File: src/rtl/fc1_seq_ctrl.sv
// Sequencer for the fc1 layer: streams NUM_INPUTS activations into the MAC array, one
// registered beat per accept, then holds a result-valid handshake until downstream takes it.
module fc1_seq_ctrl #(
   parameter int unsigned NUM_INPUTS = 784,
   parameter int unsigned ADDR_WIDTH = (NUM_INPUTS > 1) ? $clog2(NUM_INPUTS) : 1,
   parameter int unsigned ACT_WIDTH  = 8
) (
   input  logic                  clk,
   input  logic                  rst,
   input  logic                  start,
   output logic                  busy,
   input  logic                  in_valid,
   input  logic [ACT_WIDTH-1:0]  in_data,
   output logic                  in_ready,
   output logic [ADDR_WIDTH-1:0] rom_addr,
   output logic                  mac_en,
   output logic [ACT_WIDTH-1:0]  mac_act,
   output logic                  mac_last,
   output logic                  mac_clear,
   output logic                  out_valid,
   input  logic                  out_ready
);

   typedef enum logic [1:0] {StIdle, StRun, StDrain, StDone} state_t;

   localparam logic [ADDR_WIDTH-1:0] LAST_IDX = ADDR_WIDTH'(NUM_INPUTS - 1);

   state_t                r_state;
   state_t                w_state_d;
   logic [ADDR_WIDTH-1:0] r_cnt;
   logic [ADDR_WIDTH-1:0] r_rom_addr;
   logic [ACT_WIDTH-1:0]  r_mac_act;
   logic                  r_mac_en;
   logic                  r_mac_last;
   logic                  r_mac_clear;
   logic                  w_accept;
   logic                  w_cnt_last;
   logic                  w_launch;

   always_comb begin
      w_accept   = in_valid & (r_state == StRun);
      w_cnt_last = (r_cnt == LAST_IDX);
      w_launch   = (r_state == StIdle) & start;
      w_state_d  = r_state;
      case (r_state)
         StIdle:  if (start) w_state_d = StRun;
         StRun:   if (w_accept && w_cnt_last) w_state_d = StDrain;
         // The final MAC beat is on the bus during this single cycle.
         StDrain: w_state_d = StDone;
         StDone:  if (out_ready) w_state_d = StIdle;
         default: w_state_d = StIdle;
      endcase
   end

   always_ff @(posedge clk) begin
      if (rst) begin
         r_state     <= StIdle;
         r_cnt       <= '0;
         r_rom_addr  <= '0;
         r_mac_act   <= '0;
         r_mac_en    <= 1'b0;
         r_mac_last  <= 1'b0;
         r_mac_clear <= 1'b0;
      end else begin
         r_state     <= w_state_d;
         r_mac_clear <= w_launch;
         r_mac_en    <= w_accept;
         r_mac_last  <= w_accept & w_cnt_last;
         if (w_launch) begin
            r_cnt <= '0;
         end else if (w_accept) begin
            r_rom_addr <= r_cnt;
            r_mac_act  <= in_data;
            // Counter parks on the last index so it never wraps.
            if (!w_cnt_last) r_cnt <= r_cnt + 1'b1;
         end
      end
   end

   assign busy      = (r_state != StIdle);
   assign in_ready  = (r_state == StRun);
   assign out_valid = (r_state == StDone);
   assign rom_addr  = r_rom_addr;
   assign mac_act   = r_mac_act;
   assign mac_en    = r_mac_en;
   assign mac_last  = r_mac_last;
   assign mac_clear = r_mac_clear;

endmodule

File: config.mk
export PLATFORM = ihp-sg13g2
export DESIGN_NAME = fc1_seq_ctrl
export DESIGN_NICKNAME = d
export VERILOG_FILES = /design/src/rtl/fc1_seq_ctrl.sv
export SDC_FILE = /design/constraint.sdc
export NUM_CORES = 1
export LEC_CHECK = 0
export BUFFER_PORTS_ARGS = -buffer_cell sg13g2_buf_2
export CORE_UTILIZATION = 53
export DETAILED_ROUTE_END_ITERATION = 10
export PLACE_DENSITY_LB_ADDON = 0.12
export SYNTH_ARGS = -nofsm -noshare
export SYNTH_HDL_FRONTEND = slang
export SYNTH_SLANG_ARGS = --single-unit
File: constraint.sdc
create_clock -name clk -period 1.23 [get_ports clk]
set_input_delay 0.1845 -clock clk [delete_from_list [all_inputs] [get_ports clk]]
set_output_delay 0.1845 -clock clk [all_outputs]
set_load 0.005 [all_outputs]
==> results of run 1 <==
-- sequential cells by signal, summed over array words and instances, names as in the netlist --
register   count
mac_act        8
mac_clear      1
mac_en         1
mac_last       1
r_cnt         10
r_state        2
rom_addr      10
-- per-layer routing --
metal | global-route usage, % | share of wire [%] | wire length [um]
Metal3 | 9.357 | 42 | 1898
Metal2 | 15.76 | 58 | 2626
Metal5 | 0 | 0 | 0
Metal4 | 0 | 0.85 | 39
-- area by class of cell --
type	count	area, um^2
clock buffer	9	130.6
clock inverter	7	38.10
fill	240	1368
inverter	7	38.10
multi-input combinational	110	988.8
sequential	33	1617
tie	33	239.5
timing repair buffer	48	413.7
-- per-stage QoR --
step | utilization, % | instances
floorplan | - | 192
global placement | 68.21 | 231
detailed placement | 68.21 | 231
CTS | 71.70 | 247
global route | 71.70 | 247
finish | 71.70 | 247
-- power by group through the flow --
stage	Clock (W)	Sequential [W]	Combinational [W]
floorplan	0	0.00149	0.0000485
global placement	0	0.00149	0.0000842
detailed placement	0	0.00149	0.0000868
CTS	0.000558	0.00148	0.0000872
global route	0.000609	0.00148	0.0000996
finish	0.000541	0.00148	0.0000874
-- layout by cell type, fill, tap and decap left out, types with 2 or more instances in the layout --
cell / n
buf_2: 36
nor3_1: 8
a21oi_2: 2
and2_1: 4
buf_4: 9
or2_1: 3
inv_1: 14
nand2_1: 40
nand4_1: 2
nor2_1: 11
nor2b_1: 3
tiehi: 33
dfrbpq_1: 33
buf_1: 12
xnor2_1: 5
a21oi_1: 19
and4_1: 2
nor4_1: 3
-- synthesized netlist by cell type --
master	count
dfrbpq_1	33
or2_1	3
nor2b_1	3
and4_1	2
nor3_1	8
nor4_1	3
a21oi_2	2
nand3b_1	1
or3_1	1
buf_2	3
xnor2_1	5
nand2b_2	1
o21ai_1	1
nand2_1	40
nand4_1	2
inv_1	7
nand3_1	1
a221oi_1	1
buf_1	6
and2_1	4
a21o_1	1
a21oi_1	19
tiehi	1
nor2_1	11
and3_1	1
-- logic make-up after synthesis --
| logic type | Yosys count |
|---|---|
| flip-flops | 33 |
| AND/OR/NAND/NOR | 81 |
| buffers and inverters | 16 |
| XOR/XNOR | 5 |
| AO/OA/AOI/OAI | 24 |
| other | 1 |
-- worst max-delay path by stage --
stage | to | slack, ps | cells after the start
after detailed placement | r_cnt[7]$_SDFFE_PP0P_ | 200 | 6
final | r_cnt[1]$_SDFFE_PP0P_ | 200 | 5
after global routing | rom_addr[8]$_SDFFE_PP0P_ | 100 | 5
after CTS | r_cnt[7]$_SDFFE_PP0P_ | 200 | 5
after global placement | r_cnt[9]$_SDFFE_PP0P_ | 230 | 6
after floorplan | r_cnt[4]$_SDFFE_PP0P_ | 290 | 4
-- critical path, cell delays in order (launching register included) --
cell	delay [ps]
dfrbpq_1	230
nand3b_1	160
buf_1	170
nor3_1	160
nor2b_1	150
nor3_1	50
==> flow_metrics.py, run 1 <==
metrics = {
    "yosys": {
        "synth_largest_type_area_fraction_pct": 59.40,
        "synth_compound_area_share_pct": 8.733,
        "syn_inst": 160,
        "synth.avg_cell_area_um2": 17.01,
        "synth.yosys.warnings": 1,
        "synthDominantAreaCellType": "dfrbpq_1",
        "synth_area_um2": 2722,
        "yosysSeqAreaShare_pct": 59.40,
        "yosys.area_share.simple_pct": 24.93,
        "postSynthRegisterBits": 33,
        "synth.mux.area_fraction_pct": 0,
        "synth_xor_xnor_area_share_pct": 2.667,
        "netlist_top_cells_area": "dfrbpq_1 (59%), nand2_1 (11%), a21oi_1 (6.3%)",
        "synth_comb_area_leader": "simple AND/OR/NAND/NOR gates",
        "post_synth_num_cell_types": 25,
    },
    "placed_design": {
        "pre_cts_ws_ps": 201.1,
        "post-dp-hpwl_mm": 3.610,
        "detailed_place.area_um2": 3297,
        "place.gp.congestion": 0.4940,
        "number_of_buffer_cells_added_on_primary_ports": 36,
    },
    "floorplanning": {
        "die_height_um": 106.7,
        "fp-row-count": 18,
        "initial_utilization_pct": 56.31,
        "die-area_um2": 11380,
        "num_tap_cells": 0,
        "die-width_um": 106.7,
        "core_um2": 4834,
        "floorplan.io_pins": 37,
    },
    "worst_setup_path": {
        "worstSetupStartpointType": "register",
        "startpoint_of_the_most_critical_setup_path": "r_state[0]$_SDFFE_PP0P_",
        "reg2reg_start": "r_state[0]$_SDFFE_PP0P_",
        "crit_arrival_ps": 1130,
        "worstSetupPathType": "register to register",
        "worst-r2r-setup-slack_ps": 200,
        "crit_fanout": 8,
        "r2r_cells": 5,
        "crit_required_ps": 1330,
        "worst_r2r_endpoint": "r_cnt[1]$_SDFFE_PP0P_",
        "worstSetupEndpointType": "register",
    },
    "timing": {
        "final_min_period_over_clock_period_pct": 83.63,
        "post-route-worst-setup-slack_ps": 201.3,
        "setup_repair_after_global_routing_missed_its_margin": "false",
        "timing.max_slew.rel_slack_pct": 91.91,
        "setup_violations": 0,
        "timing.setup.tns_ps": 0,
        "min_period_ps": 1029,
        "worst_pin_slew_ps": 202.8,
        "number_of_max_fanout_violations_in_the_final_report": 0,
        "fin_worst_skew_ps": 1.813,
        "final-hold-violation-count": 0,
        "fmax_ghz": 0.9721,
        "hold-worst-slack_ps": 116.5,
        "final_max_slew_viol_count": 0,
    },
    "min_path": {
        "endpoint_with_the_worst_hold_slack": "mac_act[4]$_SDFFE_PP0P_",
        "min_delay_path_depth": 2,
        "worstHoldStart": "rst",
        "worstHoldPathType": "input pin to register",
    },
    "global_route": {
        "grt_usage_pct": 6.090,
        "number_of_antenna_violations_at_the_first_check_in_global_routing": 0,
        "grt_overflow_total": 0,
        "via_count_of_the_first_global_routing_pass": 1263,
        "largest_net_degree_at_the_start_of_global_routing": 9,
        "grt_pass1_wl_mm": 7.293,
    },
    "detailed_routing": {
        "ant_nets": 0,
        "first_iter_violations": 49,
        "wire_length_after_detailed_routing_mm": 4.565,
        "route.detailed.vias_per_inst": 5.061,
        "routedWlPerCell_um": 18.48,
        "drt-pass1-iter-count": 4,
        "dr_total_vias": 1250,
        "drc": 0,
    },
    "pwr": {
        "sequential_share_of_power_pct": 70.1,
        "power_density_nw_per_um2": 607.3,
        "cellLeakagePower_nw": 100.5,
        "pwr-share-comb_pct": 4.2,
        "intPower_w": 0.001788,
        "total_power_w": 0.002105,
        "p_switching_w": 0.0003165,
        "power_switching_share_pct": 15.04,
        "clkPwrFrac_pct": 25.7,
        "peakVddDrop_v": 0.003483,
    },
    "clock_network": {
        "cts-buffers-inserted": 9,
        "tritoncts_num_sinks": 33,
        "tritoncts": "built",
        "cts.root.buffer_cell": "buf_4",
        "postCtsSetupBuffers": 0,
        "clk-insertion-delay-late_ps": 220,
        "clock_path_buffers": 2,
        "post_cts_sizing": 0,
        "clk_pin_slew_worst_paths_ps": 40,
        "h_tree_level_count": 3,
        "hold_buffers": 0,
    },
    "finish": {
        "diodes": 0,
        "finalInstanceArea_um2": 3466,
        "design.final.nets": 255,
        "synthToLayoutAreaGrowth_pct": 27.33,
        "drive_above_1_share_pct": 19.43,
    },
    "flow_run": {
        "maximum_capacitance_violations": 0,
    },
    "status": {
        "run_status": "completed",
    },
}
No activity file was read; power rests on OpenSTA's default activity.
==> run 2, diff against run 1 <==
- clock period: 1.23 -> 1 ns (I/O delays scaled with it)
==> run 2 against run 1 <==
Power rose by 24%. Die area did not move. Via count rose by 1.8%. Hold slack got worse by 23 ps. Global-route usage rose by 0.33 points. Wire length rose by 3.4%. Sequential share of layout area fell by 1.4 points. Fmax rose by 6.6%. Clock skew rose by 4.2 ps. Critical endpoint is now r_cnt[7]$_SDFFE_PP0P_. Largest power group unchanged.
==> flow_metrics.py, run 2 (same netlist as run 1, synthesis figures left out) <==
metrics = {
    "pwr": {
        "peakVddDrop_v": 0.005820,
        "power_switching_share_pct": 15.45,
        "clkPwrFrac_pct": 25.9,
        "sequential_share_of_power_pct": 69.6,
        "power_density_nw_per_um2": 729.7,
        "cellLeakagePower_nw": 94.78,
        "intPower_w": 0.002206,
        "pwr-share-comb_pct": 4.5,
        "p_switching_w": 0.0004032,
        "total_power_w": 0.002610,
    },
    "clock_network": {
        "h_tree_level_count": 3,
        "tritoncts_num_sinks": 33,
        "hold_buffers": 0,
        "tritoncts": "built",
        "clock_path_buffers": 2,
        "cts-buffers-inserted": 9,
        "clk-insertion-delay-late_ps": 220,
        "clk_pin_slew_worst_paths_ps": 40,
        "cts.root.buffer_cell": "buf_4",
    },
    "timing": {
        "worst_pin_slew_ps": 232.1,
        "hold-worst-slack_ps": 93.45,
        "final_min_period_over_clock_period_pct": 96.49,
        "number_of_max_fanout_violations_in_the_final_report": 0,
        "fin_worst_skew_ps": 5.965,
        "timing.max_slew.rel_slack_pct": 90.74,
        "final-hold-violation-count": 0,
        "fmax_ghz": 1.036,
        "setup_violations": 0,
        "min_period_ps": 964.9,
        "final_max_slew_viol_count": 0,
        "setup_repair_after_global_routing_missed_its_margin": "true",
    },
    "floorplanning": {
        "core_um2": 4834,
        "floorplan.io_pins": 37,
        "die-width_um": 106.7,
        "fp-row-count": 18,
        "die-area_um2": 11380,
        "die_height_um": 106.7,
        "num_tap_cells": 0,
        "initial_utilization_pct": 56.31,
    },
    "detailed_routing": {
        "wire_length_after_detailed_routing_mm": 4.721,
        "ant_nets": 0,
        "first_iter_violations": 114,
        "dr_total_vias": 1272,
        "drt-pass1-iter-count": 4,
        "routedWlPerCell_um": 18.44,
        "route.detailed.vias_per_inst": 4.969,
        "drc": 0,
    },
    "worst_setup_path": {
        "crit_fanout": 7,
        "largest_stage_delay_on_the_critical_path_ps": 210,
        "crit_arrival_ps": 1070,
        "crit_required_ps": 1110,
        "crit_chain": "nand3b_1 > buf_2 > nor4_1 > xnor2_1 > nor2_1",
        "cell_type_of_the_slowest_stage_on_the_worst_timing_path": "dfrbpq_1",
        "worstSetupEndpointType": "register",
        "reg2reg_start": "r_state[1]$_SDFFE_PP0P_",
        "r2r_cells": 5,
        "worst_r2r_endpoint": "r_cnt[7]$_SDFFE_PP0P_",
        "worst-r2r-setup-slack_ps": 40,
        "worstSetupPathType": "register to register",
        "worstSetupStartpointType": "register",
    },
    "global_route": {
        "grt_overflow_total": 0,
        "largest_net_degree_at_the_start_of_global_routing": 9,
        "via_count_of_the_first_global_routing_pass": 1345,
        "grt_usage_pct": 6.418,
        "grt_pass1_wl_mm": 7.725,
        "number_of_antenna_violations_at_the_first_check_in_global_routing": 0,
    },
    "placed_design": {
        "place.gp.congestion": 0.4928,
        "number_of_buffer_cells_added_on_primary_ports": 36,
        "post-dp-hpwl_mm": 3.754,
    },
    "min_path": {
        "worstHoldStart": "rst",
        "worstHoldPathType": "input pin to register",
        "min_delay_path_depth": 2,
        "endpoint_with_the_worst_hold_slack": "r_state[1]$_SDFFE_PP0P_",
    },
    "finish": {
        "drive_above_1_share_pct": 23.05,
        "finalCoreUtilization_pct": 73.99,
        "diodes": 0,
        "final_common_cell": "buf_2",
        "layout.cells.most_common_list": "buf_2 (41), nand2_1 (40), tiehi (33)",
        "design.final.nets": 264,
        "synthToLayoutAreaGrowth_pct": 31.40,
    },
    "flow_run": {
        "maximum_capacitance_violations": 0,
    },
    "status": {
        "run_status": "completed",
    },
}
-- run 2: cell types whose count changed in the layout (fill, tap and decap cells not counted), sizes merged --
cell  delta
buf      +9
-- run 2: repair_timing --
item | in CTS | in global routing
resized for setup | 1 | 10
pin swaps | 0 | 2
endpoints found under the hold margin | 0 | 0
setup buffers | 0 | 1
endpoints found under the setup margin | 1 | 26
-- run 2: final cells by class --
type	count	area, um^2
Clock buffer	9	130.6
Sequential cell	33	1618
Inverter	7	38.10
Tie cell	33	239.5
Multi-Input combinational cell	110	1009
Clock inverter	7	38.10
Timing Repair Buffer	57	502.6
Fill cell	230	1257
-- run 2: worst max path at each step --
stage	slack, ps	depth (start not counted)	end	startpoint
after CTS	20	5	r_cnt[7]$_SDFFE_PP0P_	r_state[0]$_SDFFE_PP0P_
after global placement	70	5	r_cnt[9]$_SDFFE_PP0P_	r_state[1]$_SDFFE_PP0P_
final	40	5	r_cnt[7]$_SDFFE_PP0P_	r_state[1]$_SDFFE_PP0P_
after global routing	-30	4	r_cnt[2]$_SDFFE_PP0P_	r_cnt[7]$_SDFFE_PP0P_
after floorplan	60	4	r_cnt[4]$_SDFFE_PP0P_	r_cnt[3]$_SDFFE_PP0P_
after detailed placement	7	5	mac_act[3]$_SDFFE_PP0P_	r_state[0]$_SDFFE_PP0P_
-- run 2: power groups by stage --
stage	clock network (W)	registers, W	logic, W
2_1_floorplan	0	0.00184	0.0000596
3_3_place_gp	0	0.00183	0.000107
3_5_place_dp	0	0.00184	0.000111
4_1_cts	0.000698	0.00181	0.000112
5_1_grt	0.000767	0.00181	0.000133
6_report	0.000677	0.00182	0.000118
-- run 2: per-layer routing --
metal / wire length [um] / GRT usage [%] / vias up
Metal5: 0 / 0 / -
Metal2: 2688 / 17.44 / 553
Metal1: - / - / 706
Metal4: 62 / 0 / 0
Metal3: 1970 / 9.225 / 13
-- run 2: worst max-delay path: cells and delay by family (launching register included) --
family	cells	cell delay, ps
DFF	1	210
and+or+nand+nor	3	380
xor gates and xnor gates	1	130
buffers and inverters	1	150
-- run 2: per-stage QoR --
stage	TNS (ps)	instances	worst slack (ps)	instance area, um^2
floorplan	0	192	64.62	2954
global placement	0	239	71.53	3358
detailed placement	0	239	7.439	3358
CTS	0	255	16.48	3529
global route	-46.42	256	-27.81	3576
finish	0	256	35.07	3576
==> run 3, diff against run 2 <==
- ABC_AREA: default -> 1
==> run 3 against run 2 <==
Core utilization decreased by 0.18 points. Combinational power up 140%. First-iteration DRC count fell by 36%. Synthesized area down 1.1%. Non-clock buffer count shrank 4.
==> flow_metrics.py, run 3 <==
metrics = {
    "worst_setup_path": {
        "crit_fanout": 4,
        "crit_arrival_ps": 1060,
        "startpoint_of_the_most_critical_setup_path": "r_state[0]$_SDFFE_PP0P_",
        "worstSetupEndpointType": "register",
        "reg2reg_start": "r_state[0]$_SDFFE_PP0P_",
        "crit_required_ps": 1100,
        "worstSetupStartpointType": "register",
        "worstSetupPathType": "register to register",
    },
    "timing": {
        "hold-worst-slack_ps": 86.75,
        "final_min_period_over_clock_period_pct": 96.65,
        "fin_worst_skew_ps": 3.808,
        "number_of_max_fanout_violations_in_the_final_report": 0,
        "post-route-worst-setup-slack_ps": 33.50,
        "timing.setup.tns_ps": 0,
        "min_period_ps": 966.5,
        "setup_violations": 0,
        "setup_repair_after_global_routing_missed_its_margin": "true",
        "fmax_ghz": 1.035,
        "final_max_slew_viol_count": 0,
        "worst_pin_slew_ps": 153.1,
        "timing.max_slew.rel_slack_pct": 93.90,
        "final-hold-violation-count": 0,
    },
    "min_path": {
        "worstHoldPathType": "input pin to register",
        "worstHoldStart": "rst",
    },
    "finish": {
        "multiInputGateArea_um2": 863.7,
        "layout.cells.most_common_list": "buf_2 (41), inv_1 (36), tiehi (33)",
        "final_common_cell": "buf_2",
        "drive_above_1_share_pct": 24.71,
        "synthToLayoutAreaGrowth_pct": 31.60,
        "fillers": 227,
        "ff_latch_area_um2": 1618,
        "design.final.nets": 271,
        "diodes": 0,
        "finalCoreUtilization_pct": 73.81,
    },
    "yosys": {
        "yosysSeqAreaShare_pct": 60.04,
        "postSynthRegisterBits": 33,
        "synthDominantAreaCellType": "dfrbpq_1",
        "synth.cells.most_frequent": "dfrbpq_1 (33), a21oi_1 (30), inv_1 (30), o21ai_1 (21), nand2_1 (19)",
        "synth.avg_cell_area_um2": 16.12,
        "yosys_most_used_dff": "dfrbpq_1",
        "synth_area_um2": 2693,
        "syn_inst": 167,
        "post_synth_num_cell_types": 21,
        "netlist_top_cells_area": "dfrbpq_1 (60%), a21oi_1 (10%), o21ai_1 (7.1%)",
        "synthMostInstantiatedCell": "dfrbpq_1",
        "synth_largest_type_area_fraction_pct": 60.04,
        "synth.yosys.warnings": 1,
    },
    "detailed_routing": {
        "ant_nets": 0,
        "top_signal_layer_used": "Metal4",
        "wl_metal3_mm": 1.876,
        "wire_length_the_detailed_router_placed_on_metal2_mm": 2.907,
        "wire_length_after_detailed_routing_mm": 4.903,
        "detailroute.wirelength.metal4_um": 119,
        "drt-pass1-iter-count": 4,
        "drc": 0,
        "route.detailed.vias_per_inst": 4.943,
        "dr_total_vias": 1300,
        "routedWlPerCell_um": 18.64,
        "first_iter_violations": 73,
    },
    "status": {
        "run_status": "completed",
    },
    "global_route": {
        "number_of_antenna_violations_at_the_first_check_in_global_routing": 0,
        "grt_usage_pct": 6.394,
        "grt_overflow_total": 0,
        "largest_net_degree_at_the_start_of_global_routing": 9,
        "grt_pass1_wl_mm": 7.732,
        "via_count_of_the_first_global_routing_pass": 1290,
    },
    "floorplanning": {
        "floorplan.io_pins": 37,
        "die_height_um": 106.3,
        "die-area_um2": 11290,
        "core_um2": 4801,
        "fp-row-count": 18,
        "num_tap_cells": 0,
        "initial_utilization_pct": 56.08,
        "die-width_um": 106.3,
    },
    "pwr": {
        "peakVddDrop_v": 0.006644,
        "power_density_nw_per_um2": 815.1,
        "total_power_w": 0.002888,
        "cellLeakagePower_nw": 97.19,
    },
    "placed_design": {
        "post-dp-hpwl_mm": 3.902,
        "number_of_buffer_cells_added_on_primary_ports": 36,
        "place.gp.congestion": 0.4885,
        "pre_cts_ws_ps": -22.02,
    },
    "clock_network": {
        "tritoncts": "built",
        "clock_path_buffers": 2,
        "cts.root.buffer_cell": "buf_4",
        "h_tree_level_count": 3,
        "clk-insertion-delay-late_ps": 220,
        "cts-buffers-inserted": 9,
        "hold_buffers": 0,
        "clk_pin_slew_worst_paths_ps": 40,
        "tritoncts_num_sinks": 33,
    },
    "flow_run": {
        "maximum_capacitance_violations": 0,
    },
}
==> run 3: changes by cell type in the layout (fill, tap and decap cells not counted), moves of 5 or more <==
cell,delta
nand2_1,-23
inv_1,+22
o21ai_1,+20
nor3_1,-6
a21oi_1,+11
xnor2_1,-5
==> run 3: per-stage QoR <==
step | instance area [um^2] | cells
floorplan | 2925 | 199
global placement | 3326 | 243
detailed placement | 3326 | 243
CTS | 3502 | 260
global route | 3544 | 263
finish | 3544 | 263
==> run 3: repair_timing <==
action / in CTS / in global routing
endpoints found under the hold margin: 0 / 0
setup endpoints to repair: 3 / 22
setup buffers: 1 / 3
pin swaps: 1 / 4
gates resized for setup: 0 / 8
==> run 3: worst max-delay path, cell delays in order, from the launching register on <==
cell	delay (ps)
dfrbpq_2	200
inv_2	30
nor2_2	70
nand2_2	110
nor3_2	160
nand2_2	100
inv_2	50
a21oi_1	70
nor2_1	50
==> run 3: layout make-up <==
class / count / share of cell area (%)
tie cells: 33 / 6.759
clock inverters: 7 / 1.075
inverters: 32 / 5.069
clock buffers: 9 / 3.687
multi-input cells: 96 / 24.37
repair buffers: 53 / 13.36
flip-flops and latches: 33 / 45.67
==> run 3: final timing paths <==
check	to	slack, ps	depth (start not counted)
worst max register to register	r_cnt[7]$_SDFFE_PP0P_	30	8
worst max-delay path	r_cnt[7]$_SDFFE_PP0P_	30	8
worst min register to register	mac_act[0]$_SDFFE_PP0P_	290	2
worst min-delay path	mac_clear$_SDFF_PP0_	90	2
==> run 3: metal layers <==
layer   global-route usage [%]  vias to the layer above
Metal4                       0                        0
Metal2                   18.00                      554
Metal3                   8.737                       26
Metal1                       -                      720
Metal5                       0                        -
==> run 3: cell families (layout without fill, tap and decap cells) <==
kind of cell,Yosys count,after routing,synth area share (%)
AO/OA/AOI/OAI,53,53,18.13
buffers and inverters,37,101,8.019
flip-flops,33,33,60.04
other,1,33,0.2695
AND/OR/NAND/NOR,43,43,13.54
==> run 3: power by group <==
group,internal [W],switching (W)
Clock,0.000350,0.000327
Combinational,0.000123,0.000158
Sequential,0.00190,0.0000294
Total,0.00237,0.000515
